--- src/rtl/controlador_operacoes.sv ---
// Command scheduler for the four resizing engines: command FIFO, validation, start/done sequencing.
// Optional watchdog in WAIT is enabled by defining CTRL_TIMEOUT_EN.
module controlador_operacoes #(
    parameter int unsigned FIFO_DEPTH     = 4,
    parameter int unsigned TIMEOUT_CYCLES = 1048575,
    parameter int unsigned W_ORIG         = 160,
    parameter int unsigned H_ORIG         = 120,
    parameter int unsigned SCR_W          = 640,
    parameter int unsigned SCR_H          = 480
) (
    input  logic       clk,
    input  logic       rst,
    input  logic       cmd_valid,
    input  logic [1:0] cmd_alg,
    input  logic [1:0] cmd_zoom,
    output logic       cmd_ready,
    input  logic [3:0] done_i,
    output logic [3:0] start_o,
    output logic [1:0] sel_o,
    output logic [1:0] zoom_o,
    output logic [9:0] img_w_o,
    output logic [9:0] img_h_o,
    output logic [9:0] x_off_o,
    output logic [9:0] y_off_o,
    output logic       exibe_o,
    output logic       busy_o,
    output logic       fin_o,
    output logic       abort_o,
    output logic [1:0] err_o,
    output logic [2:0] fifo_count_o
);

    localparam int unsigned AW = (FIFO_DEPTH > 1) ? $clog2(FIFO_DEPTH) : 1;
    localparam logic [AW:0] CNT_FULL = (AW + 1)'(FIFO_DEPTH);
    localparam logic [AW:0] CNT_ONE  = (AW + 1)'(1);
    localparam logic [9:0] W0     = 10'(W_ORIG);
    localparam logic [9:0] H0     = 10'(H_ORIG);
    localparam logic [9:0] SW     = 10'(SCR_W);
    localparam logic [9:0] SH     = 10'(SCR_H);
    localparam logic [9:0] X0     = 10'((SCR_W - W_ORIG) / 2);
    localparam logic [9:0] Y0     = 10'((SCR_H - H_ORIG) / 2);

    typedef enum logic [1:0] {StIdle, StCheck, StIssue, StWait} state_t;

    state_t      state;
    logic [3:0]  fifo_mem [FIFO_DEPTH];
    logic [AW-1:0] wr_ptr, rd_ptr;
    logic [AW:0] count;
    logic        push, pop;
    logic [1:0]  cur_alg, cur_zoom;
    logic [3:0]  done_q;
    logic        done_rise, invalid;
    logic [9:0]  geo_w, geo_h;

    assign cmd_ready    = (count < CNT_FULL);
    assign push         = cmd_valid & cmd_ready;
    assign pop          = (state == StIdle) && (count != '0);
    assign fifo_count_o = 3'(count);
    assign busy_o       = (state != StIdle);
    assign done_rise    = done_i[sel_o] & ~done_q[sel_o];
    // 1280x960 does not fit on screen
    assign invalid      = ~cur_alg[0] & (cur_zoom == 2'b11);

    always_comb begin
        geo_w = W0;
        geo_h = H0;
        if (!cur_alg[0]) begin
            geo_w = W0 << cur_zoom;
            geo_h = H0 << cur_zoom;
        end else begin
            geo_w = W0 >> cur_zoom;
            geo_h = H0 >> cur_zoom;
        end
    end

    always_ff @(posedge clk) begin
        if (rst) begin
            wr_ptr <= '0;
            rd_ptr <= '0;
            count  <= '0;
        end else begin
            if (push) begin
                fifo_mem[wr_ptr] <= {cmd_alg, cmd_zoom};
                wr_ptr           <= wr_ptr + AW'(1);
            end
            if (pop) rd_ptr <= rd_ptr + AW'(1);
            case ({push, pop})
                2'b10:   count <= count + CNT_ONE;
                2'b01:   count <= count - CNT_ONE;
                default: count <= count;
            endcase
        end
    end

    always_ff @(posedge clk) begin
        done_q <= done_i;
    end

`ifdef CTRL_TIMEOUT_EN
    logic [19:0] to_cnt;
`else
    logic unused_timeout;
    assign unused_timeout = ^TIMEOUT_CYCLES;
    assign abort_o        = 1'b0;
`endif

    always_ff @(posedge clk) begin
        if (rst) begin
            state    <= StIdle;
            cur_alg  <= 2'b00;
            cur_zoom <= 2'b00;
            start_o  <= 4'b0000;
            sel_o    <= 2'b00;
            zoom_o   <= 2'b00;
            img_w_o  <= W0;
            img_h_o  <= H0;
            x_off_o  <= X0;
            y_off_o  <= Y0;
            exibe_o  <= 1'b0;
            fin_o    <= 1'b0;
            err_o    <= 2'b00;
`ifdef CTRL_TIMEOUT_EN
            abort_o  <= 1'b0;
            to_cnt   <= '0;
`endif
        end else begin
            start_o <= 4'b0000;
            fin_o   <= 1'b0;
`ifdef CTRL_TIMEOUT_EN
            abort_o <= 1'b0;
`endif
            unique case (state)
                StIdle: begin
                    if (pop) begin
                        {cur_alg, cur_zoom} <= fifo_mem[rd_ptr];
                        state               <= StCheck;
                    end
                end
                StCheck: begin
                    if (invalid) begin
                        err_o <= 2'b01;
                        fin_o <= 1'b1;
                        state <= StIdle;
                    end else begin
                        start_o <= 4'b0001 << cur_alg;
                        sel_o   <= cur_alg;
                        zoom_o  <= cur_zoom;
                        img_w_o <= geo_w;
                        img_h_o <= geo_h;
                        x_off_o <= (SW - geo_w) >> 1;
                        y_off_o <= (SH - geo_h) >> 1;
                        exibe_o <= 1'b0;
                        err_o   <= 2'b00;
                        state   <= StIssue;
                    end
                end
                StIssue: begin
`ifdef CTRL_TIMEOUT_EN
                    to_cnt <= '0;
`endif
                    state <= StWait;
                end
                StWait: begin
                    if (done_rise) begin
                        exibe_o <= 1'b1;
                        fin_o   <= 1'b1;
                        state   <= StIdle;
`ifdef CTRL_TIMEOUT_EN
                    end else if (to_cnt == 20'(TIMEOUT_CYCLES - 1)) begin
                        abort_o <= 1'b1;
                        err_o   <= 2'b10;
                        state   <= StIdle;
                    end else begin
                        to_cnt <= to_cnt + 20'd1;
`endif
                    end
                end
                default: state <= StIdle;
            endcase
        end
    end

endmodule

--- config.mk ---
export PLATFORM = asap7
export DESIGN_NAME = controlador_operacoes
export DESIGN_NICKNAME = d
export VERILOG_FILES = /design/src/rtl/controlador_operacoes.sv
export SDC_FILE = /design/constraint.sdc
export NUM_CORES = 1
export LEC_CHECK = 0
export BUFFER_PORTS_ARGS = -buffer_cell BUFx2_ASAP7_75t_R
export CAP_MARGIN = 20
export CELL_PAD_IN_SITES_DETAIL_PLACEMENT = 1
export CELL_PAD_IN_SITES_GLOBAL_PLACEMENT = 1
export CORE_AREA = 1 1 10.8 11
export CORNER = BC
export CTS_BUF_LIST = BUFx4_ASAP7_75t_R BUFx8_ASAP7_75t_R
export CTS_CLUSTER_DIAMETER = 40
export DETAILED_ROUTE_END_ITERATION = 6
export DIE_AREA = 0 0 11.8 12
export PLACE_DENSITY_LB_ADDON = 0.15
export SYNTH_ARGS = -nofsm -noshare
export SYNTH_HDL_FRONTEND = slang
export SYNTH_SLANG_ARGS = --single-unit
--- constraint.sdc ---
# times in ps, capacitances in fF
create_clock -name clk -period 500 [get_ports clk]
set_clock_uncertainty 15 [all_clocks]
set_input_delay 50 -clock clk [delete_from_list [all_inputs] [get_ports clk]]
set_output_delay 50 -clock clk [all_outputs]
set_load 0.5 [all_outputs]
# Yosys cells after proc, flatten, opt, wreduce, memory -nomap -nowiden
# Memories as Yosys holds them, arrays and structs flattened. A register that Yosys moved wholly into a read port is not among the register bits.
# Index checks and enable logic that the tools add are counted.
# op_classes
magnitude_cmp	2
shifts	5
n_reduce_logical	11
n_mux	21
add_sub_neg	6
eq_ne	9
n_bitwise	7
# ops
cell	n
2-to-1 mux 10 bit	2
2-to-1 mux 1 bit	10
left shift 7 x 2 -> 10 bit (first input constant)	1
left shift 8 x 2 -> 10 bit (first input constant)	1
>> shifter 7 x 2 -> 10 bit (first input constant)	1
>> shifter 8 x 2 -> 10 bit (first input constant)	1
subtractor 10 bit (first input constant)	1
subtractor 9 x 10 -> 10 bit (first input constant)	1
== test 2 bit (second input constant)	4
one-hot mux 2 bit (4 select lines)	1
2-to-1 mux 2 bit	3
!= test 2 bit (second input constant)	3
one-hot mux 3 bit (2 select lines)	1
AND reduction 2 bit	3
nonzero test 2 bit	3
adder 2 x 1 -> 2 bit (second input constant)	2
binary-select mux 1 bit (select 2 bit)	2
== test 2 x 1 -> 1 bit (second input constant)	2
inverter 1 bit	4
one-hot mux 1 bit (2 select lines)	2
left shift 1 x 2 -> 4 bit (first input constant)	1
adder 3 x 1 -> 3 bit (second input constant)	1
AND 1 bit	3
< comparator 2 x 3 -> 1 bit (second input constant)	1
other kinds (7)	7
# word_totals
wordCells	77
mem_bits_rw	16
ff_bits	63
in_bits	11
n_memories	1
out_inout_bits	58
# mem_list
name	depth	word_bits	rd	rd_clocked_by_memory_dff	write_ports	line	rtl
fifo_mem	4	4	1	1	1	46	logic [3:0] fifo_mem [FIFO_DEPTH];

# Depth between registers and ports, before layout
# Gate-level depths: netlist (run 1).
# logic_depth
word_depth	6
depth_mapped	6
depth_no_buf	5

# Least setup slack after synthesis (run 1)
# Ideal clock, no wire load.
# synth_timing
kind	flip-flop to flip-flop
startpoint	register state[0]
endpoint	register sel_o[1]
arrival_ps	153.1
period_less_slack_ps	183.4
required_time_ps	469.7
stages_incl_launch_ff	6
setup_time_ps	15.3
path_buffers	1
slack_ps	316.6
cell_sequence	DFFHQNx1 > INVx2 > OA211x2 > NOR2x2 > BUFx6f > AO32x2
# synth_between
elab_chain_cells	2
# synth_lines
element	line	rtl
from (decl)	45	state_t state;
from (signal assigned)	109	state <= StIdle;
from (signal assigned)	136	state <= StCheck;
from (signal assigned)	143	state <= StIdle;
== test 2 x 1 -> 1 bit	132	unique case (state)
AND reduction 2 bit (no source line)	--	
to (signal assigned)	146	sel_o <= cur_alg;
to (decl)	19	output logic [1:0] sel_o,
# Every way passes these cells.
# A chain may end at the register's enable or synchronous reset.

# Worst setup path after layout (run 1)
# layout_timing
startpoint	register state[1]
endpoint	output port busy_o
# layout_between
elab_chain_cells	1
# layout_lines
element	line	rtl
nonzero test 2 bit	59	assign busy_o = (state != StIdle);
to (decl)	26	output logic busy_o,
# Every way passes these cells.

==> flow_summary.json, run 1 <==
{
  "outcome": "complete, no violations",
  "synth_area_um2": 44.7,
  "maxCapViolCount": 0,
  "synth_flop_cell": "DFFHQNx1",
  "seq_area_frac_synth_pct": 46.4,
  "grt_overflow_total": 0,
  "clockRootBuffer": "BUFx4",
  "synth_top_cell_area_share_pct": 46.4,
  "p_leak_uw": 0.0319,
  "ctsHtreeMaxLevel": 3,
  "peakVddDrop_v": 0.00396,
  "post_drt_wl_per_cell_um": 1.77,
  "place_congestion": 0.557,
  "grt_max_degree": 23,
  "syn-mean-instance-area_um2": 0.129,
  "synth-seq-cells": 71,
  "cts_tree": "built",
  "multi_input_area_um2": 18.6,
  "worst_slew_pin_slew_ps": 102,
  "rsz0062_at_grt": "false",
  "fin_nets": 410,
  "crit_arrival_ps": 168,
  "regArea_um2": 20.7,
  "fin_setup_tns_ps": 0,
  "switching_share_pct": 32.7,
  "routed_wl_um": 840,
  "worst-path-max-fanout": 14,
  "power_frac_clock_pct": 18.9,
  "die_area_um2": 142,
  "hp-class": "in2reg",
  "critPathKind": "reg2out",
  "synth_largest_area_cell": "DFFHQNx1",
  "regToRegSetupSlack_ps": 288,
  "die-height_um": 12,
  "core_area_um2": 95.0,
  "grt_pass1_wl_mm": 1.35,
  "dr.pass1.iters": 3,
  "hpwl_um": 644,
  "async_flop_share_pct": 0,
  "seqPwrFrac_pct": 46.0,
  "vias": 3015,
  "num_antenna_cells": 0,
  "start_kind": "flop",
  "grt_use_total_pct": 7.30,
  "routed_via_density": 6.36,
  "portBuffers": 61,
  "drtIter0Drc": 141,
  "setup_viol": 0,
  "setup_ws_ps": 267,
  "p_per_area_nw_per_um2": 15800,
  "worst_ep_required_time_ps": 435,
  "die_w_um": 11.8,
  "p_switching_uw": 263,
  "final.fill_count": 692,
  "period_minus_slack_ps": 233,
  "clockBufferDepth": 2,
  "ant_nets": 0,
  "synth.area.top_cells": "DFFHQNx1, NAND2x1, INVx1",
  "drv_slew": 0,
  "io_pins": 69,
  "cts_setup_buffers": 0,
  "max_slew_margin_pct": 68.0,
  "final_layout_size_suffix_gt1_share_pct": 36.6,
  "clk_latency_ps": 45,
  "drc_errors": 0,
  "syn_to_final_growth_pct": 14.5,
  "initial_utilization_pct": 47.0,
  "internal_power_uw": 542,
  "cts_buffers": 9,
  "synth_cell_types": 36,
  "pwr-share-comb_pct": 35.1,
  "yosysWarningCount": 1,
  "fmax_ghz": 4.28,
  "hold_viol_final": 0,
  "clock_sinks": 71,
  "syn-instance-count": 346,
  "core.rowCount": 36,
  "fin_crit_sh_pct": 46.7,
  "grt_pass1_vias": 2933,
  "clk_pin_slew_ps": 16,
  "post-place-ws_ps": 282,
  "finalPower_uw": 806,
  "cp-end-kind": "primary output"
}
## per-stage QoR
stage                     utilization [%]  hold slack, ps  std cells  cell area [um2]
after CTS                            53.7           0.256        473             51.1
after detailed placement             51.4            21.6        452             48.8
after global routing                 53.8            4.57        474             51.1
after floorplan                         -            19.1        352             44.9
after global placement               51.4            20.1        452             48.8
final                                53.8            6.86        474             51.1
## critical path, cell delays in order, from the launching register on
cell and delay, ps:
DFFHQNx1 71, AND2x4 27, INVx3 8, BUFx2 14
## worst paths after layout
| path | from | endpoint | cells after the start |
|---|---|---|---|
| setup / recovery | state[1]$_SDFFE_PP0P_ | busy_o | 3 |
| hold / removal | cmd_zoom[0] | fifo_mem[2][0]$_DFFE_PP_ | 2 |
| setup reg to reg | cur_zoom[1]$_SDFFE_PP0P_ | sel_o[1]$_SDFFE_PP0P_ | 4 |
| hold reg to reg | x_off_o[8]$_SDFFE_PP0P_ | x_off_o[8]$_SDFFE_PP0P_ | 1 |
## power groups by stage
stage | Clock (uW) | Combinational, uW | Sequential, uW
floorplan | 0 | 266 | 352
global placement | 0 | 280 | 378
detailed placement | 0 | 283 | 379
CTS | 154 | 285 | 371
global route | 160 | 298 | 375
finish | 152 | 283 | 370
## layout by cell type (no fill, tap or decap), drive strengths merged
master / synthesis / final
AND2: 7 / 7
AND3: 14 / 14
AND4: 7 / 7
AND5: 1 / 1
AO21: 18 / 18
AO22: 1 / 1
AO221: 4 / 4
AO32: 11 / 11
AOI21: 3 / 3
AOI221: 2 / 2
BUF: 33 / 83
DFFHQN: 71 / 71
INV: 60 / 60
NAND2: 38 / 38
NOR2: 8 / 8
OA21: 23 / 23
OA211: 13 / 13
OAI21: 5 / 5
OR2: 6 / 6
OR3: 7 / 7
OR4: 5 / 5
OR5: 3 / 3
TIELO: 1 / 7
XNOR2: 3 / 3
XOR2: 2 / 2
## sequential cells by signal, summed over array words and instances, names as in the netlist
register / flops
cur_zoom: 2
fin_o: 1
x_off_o: 5
img_h_o: 8
state: 2
done_q: 4
err_o: 1
start_o: 4
rd_ptr: 2
y_off_o: 7
exibe_o: 1
fifo_mem: 16
fifo_count_o: 3
cur_alg: 2
zoom_o: 2
wr_ptr: 2
img_w_o: 7
sel_o: 2
## repair_timing
action,CTS,global route
hold endpoints to repair,4,1
gates resized for setup,0,0
endpoints found under the setup margin,0,0
hold buffers,7,1
## Yosys cell counts, types with 2 or more instances
master / count
OAI21x1: 5
OR4x1: 5
OR5x1: 3
XNOR2x2: 2
OA211x2: 13
AND4x1: 7
INVx1: 57
AND2x2: 6
OR3x1: 7
AO21x1: 18
XOR2x2: 2
INVx2: 2
AO32x1: 5
AOI21x1: 3
BUFx6f: 2
AOI221x1: 2
NAND2x1: 38
BUFx3: 3
AND3x1: 14
OR2x2: 5
AO32x2: 6
DFFHQNx1: 71
AO221x1: 3
BUFx2: 27
OA21x2: 23
NOR2x1: 7
## area by class of cell
type,count,share of cell area [%]
Tie cell,7,0.599
Clock buffer,14,3.36
Inverter,60,5.25
Tap cell,72,4.11
Multi-Input combinational cell,181,36.4
Timing Repair Buffer,69,9.84
Sequential cell,71,40.5
## cells by family (layout without fill, tap and decap cells)
family	Yosys count	after routing	synth area share, %
XOR/XNOR	5	5	1.83
AND/OR/NAND/NOR	96	96	19.9
AO/OA/AOI/OAI	80	80	19.9
other	1	7	0.0979
buffers and inverters	93	143	11.9
flip-flops	71	71	46.4
## metal layers
layer  wire, um  track usage [%]
M2          339             15.6
M3          400             14.4
M4           64             2.57
M5           35             3.25
M6            0                0
M7            0                0
Power figures use the tool's default switching activity.
==> inputs of run 2 (changes only) <==
Settings changed: ABC_AREA set to 1, CORE_AREA 1 1 10.8 11 to 1 1 11.4 11.6, DIE_AREA 0 0 11.8 12 to 0 0 12.4 12.6.
Clock period 500 ps to 226 ps, I/O delays scaled along.
==> flow_summary.json, run 2 <==
{
  "top_regs": "fifo_mem: 16 flops, img_h_o: 8 flops",
  "rsz0062_at_grt": "false",
  "regToRegSetupSlack_ps": 22,
  "regMostFlops": "fifo_mem",
  "final_common_cell": "BUFx2",
  "initial_utilization_pct": 44.5,
  "grt_overflow_total": 0,
  "ctsResizeCount": 0,
  "clockBufferDepth": 2,
  "max_slew_margin_pct": 77.4,
  "mostFrequentLayoutCells": "BUFx2, DFFHQNx1, INVx1, NOR2x1, OAI21x1",
  "vias": 3033,
  "grt_pass1_wl_mm": 1.45,
  "synth_top_cell_area_share_pct": 43.7,
  "clock_sinks": 71,
  "post_drt_wl_per_cell_um": 1.61,
  "cp-end-kind": "flop",
  "p_leak_uw": 0.0340,
  "ctsHtreeMaxLevel": 3,
  "die_area_um2": 156,
  "num_antenna_cells": 0,
  "timing.rr.end": "fifo_count_o[0]$_SDFFE_PP0P_",
  "r2r_start": "state[1]$_SDFFE_PP0P_",
  "core.rowCount": 38,
  "clockRootBuffer": "BUFx4",
  "die_w_um": 12.4,
  "routed_via_density": 5.64,
  "synth_cell_types": 29,
  "async_flop_share_pct": 0,
  "worst_slew_pin_slew_ps": 72.2,
  "worst_ep_required_time_ps": 251,
  "maxCapViolCount": 0,
  "die-height_um": 12.6,
  "fin_crit_sh_pct": 90.4,
  "grt_use_total_pct": 7.12,
  "stdcell_count": 538,
  "cp_slowest_stage_delay_ps": 46,
  "drtIter0Drc": 64,
  "synth_area_um2": 47.3,
  "grt_pass1_vias": 3170,
  "hold_path.startpoint": "cmd_zoom[0]",
  "cts_buffers": 9,
  "largest_register_ffs": 16,
  "seq_area_frac_synth_pct": 43.7,
  "fmax_ghz": 4.90,
  "clk_pin_slew_ps": 17,
  "hpwl_um": 656,
  "clk_latency_ps": 47,
  "synth-seq-cells": 71,
  "portBuffers": 61,
  "crit_arrival_ps": 229,
  "finalPower_uw": 1800,
  "ant_nets": 0,
  "worstHoldPathCells": 4,
  "synth.area.top_cells": "DFFHQNx1, NOR2x1, OAI21x1",
  "start_kind": "flop",
  "setup_viol": 0,
  "cts_setup_buffers": 0,
  "hold_viol_final": 0,
  "place_congestion": 0.519,
  "crit_top_cell": "OAI21x1",
  "grt_max_degree": 24,
  "synth_flop_cell": "DFFHQNx1",
  "syn-mean-instance-area_um2": 0.129,
  "syn_to_final_growth_pct": 19.3,
  "p_per_area_nw_per_um2": 31900,
  "core_area_um2": 106,
  "min_to": "fifo_mem[0][0]$_DFFE_PP_",
  "yosysMostFrequentCell": "DFFHQNx1",
  "synth_common_cells": "DFFHQNx1, INVx1, NOR2x1",
  "drc_errors": 0,
  "hp-class": "in2reg",
  "yosysWarningCount": 1,
  "slowest_stage": "DFFHQNx1",
  "routed_wl_um": 864,
  "synth_largest_area_cell": "DFFHQNx1",
  "cts_tree": "built",
  "peakVddDrop_v": 0.00921,
  "crit_path_cell_trace": "BUFx3 -> NAND2x2 -> INVx1 -> OAI21x1 -> NOR2x1 -> OAI21x1 -> AOI21x1 -> BUFx2",
  "reg2regPathDepth": 8,
  "fin_setup_tns_ps": 0,
  "worst-path-max-fanout": 7,
  "syn-instance-count": 368,
  "fin_nets": 468,
  "drv_slew": 0,
  "dr.pass1.iters": 2,
  "postCtsHoldBufs": 29,
  "final_layout_size_suffix_gt1_share_pct": 33.1,
  "period_minus_slack_ps": 204,
  "dp_cells": 491,
  "io_pins": 69,
  "critPathKind": "reg2reg",
  "outcome": "complete, no violations"
}
-- run 2: changes by cell type in the layout (fill, tap and decap cells not counted), sizes merged, moves of 7 or more --
cell,delta
OR3,-7
AOI21,+12
NOR2,+41
OA21,-9
OA211,-13
OAI22,+9
OAI21,+26
AO21,+8
AO32,-11
BUF,+29
INV,+8
-- run 2: metal layers --
| metal | up-vias | GRT usage [%] | wire length (um) |
|---|---|---|---|
| M1 | 1316 | - | - |
| M2 | 1569 | 14.8 | 339 |
| M3 | 107 | 14.7 | 434 |
| M4 | 41 | 2.64 | 60 |
| M5 | 0 | 2.56 | 29 |
| M6 | 0 | 0 | 0 |
| M7 | - | 0 | 0 |
-- run 2: worst max-delay path by stage --
stage	startpoint	endpoint	slack, ps
after floorplan	state[1]$_SDFFE_PP0P_	zoom_o[0]$_SDFFE_PP0P_	39
after global placement	state[0]$_SDFFE_PP0P_	img_w_o[2]$_SDFFE_PP0P_	29
after detailed placement	state[0]$_SDFFE_PP0P_	img_h_o[1]$_SDFFE_PP0P_	26
after CTS	state[1]$_SDFFE_PP0P_	fifo_count_o[0]$_SDFFE_PP0P_	21
after global routing	state[1]$_SDFFE_PP0P_	fifo_count_o[0]$_SDFFE_PP0P_	14
final	state[1]$_SDFFE_PP0P_	fifo_count_o[0]$_SDFFE_PP0P_	22
-- run 2: area by class of cell --
cell class	count	area (um2)
fill	774	49.9
clock inverter	5	0.379
tap	76	2.22
inverter	63	2.89
clock buffer	11	1.27
tie	7	0.306
sequential	71	20.7
timing repair buffer	101	7.55
multi-input combinational	204	21.2
-- run 2: stage by stage --
stage | instance area [um2] | hold slack [ps] | util [%] | setup WS (ps)
2_1_floorplan | 47.6 | -1.60 | - | 39.3
3_3_place_gp | 52.6 | 10.3 | 49.4 | 29.3
3_5_place_dp | 52.6 | 10.4 | 49.4 | 26.2
4_1_cts | 56.3 | 0.303 | 52.9 | 21.4
5_1_grt | 56.5 | 0.353 | 53.1 | 13.5
6_report | 56.5 | 1.90 | 53.1 | 21.7
-- run 2: cells by family (layout without fill, tap and decap cells) --
logic type	Yosys count	in the layout	share of synthesized area (%)
other	1	7	0.0924
buffers and inverters	92	180	11.5
AOI/OAI and AO/OA	98	98	23.2
DFF	71	71	43.7
and+or+nand+nor	106	106	21.5
-- run 2: worst max-delay path: cells and delay by family, from the launching register on --
family	cells	cell delay, ps
flip-flops	1	46
AND/OR/NAND/NOR	2	35
buffers and inverters	3	52
AO/OA/AOI/OAI	3	47
-- run 2: report_power, final --
group          leakage, uW  internal, uW  switching [uW]
Sequential          0.0110           681             106
Clock              0.00125           146             177
Combinational       0.0217           294             399
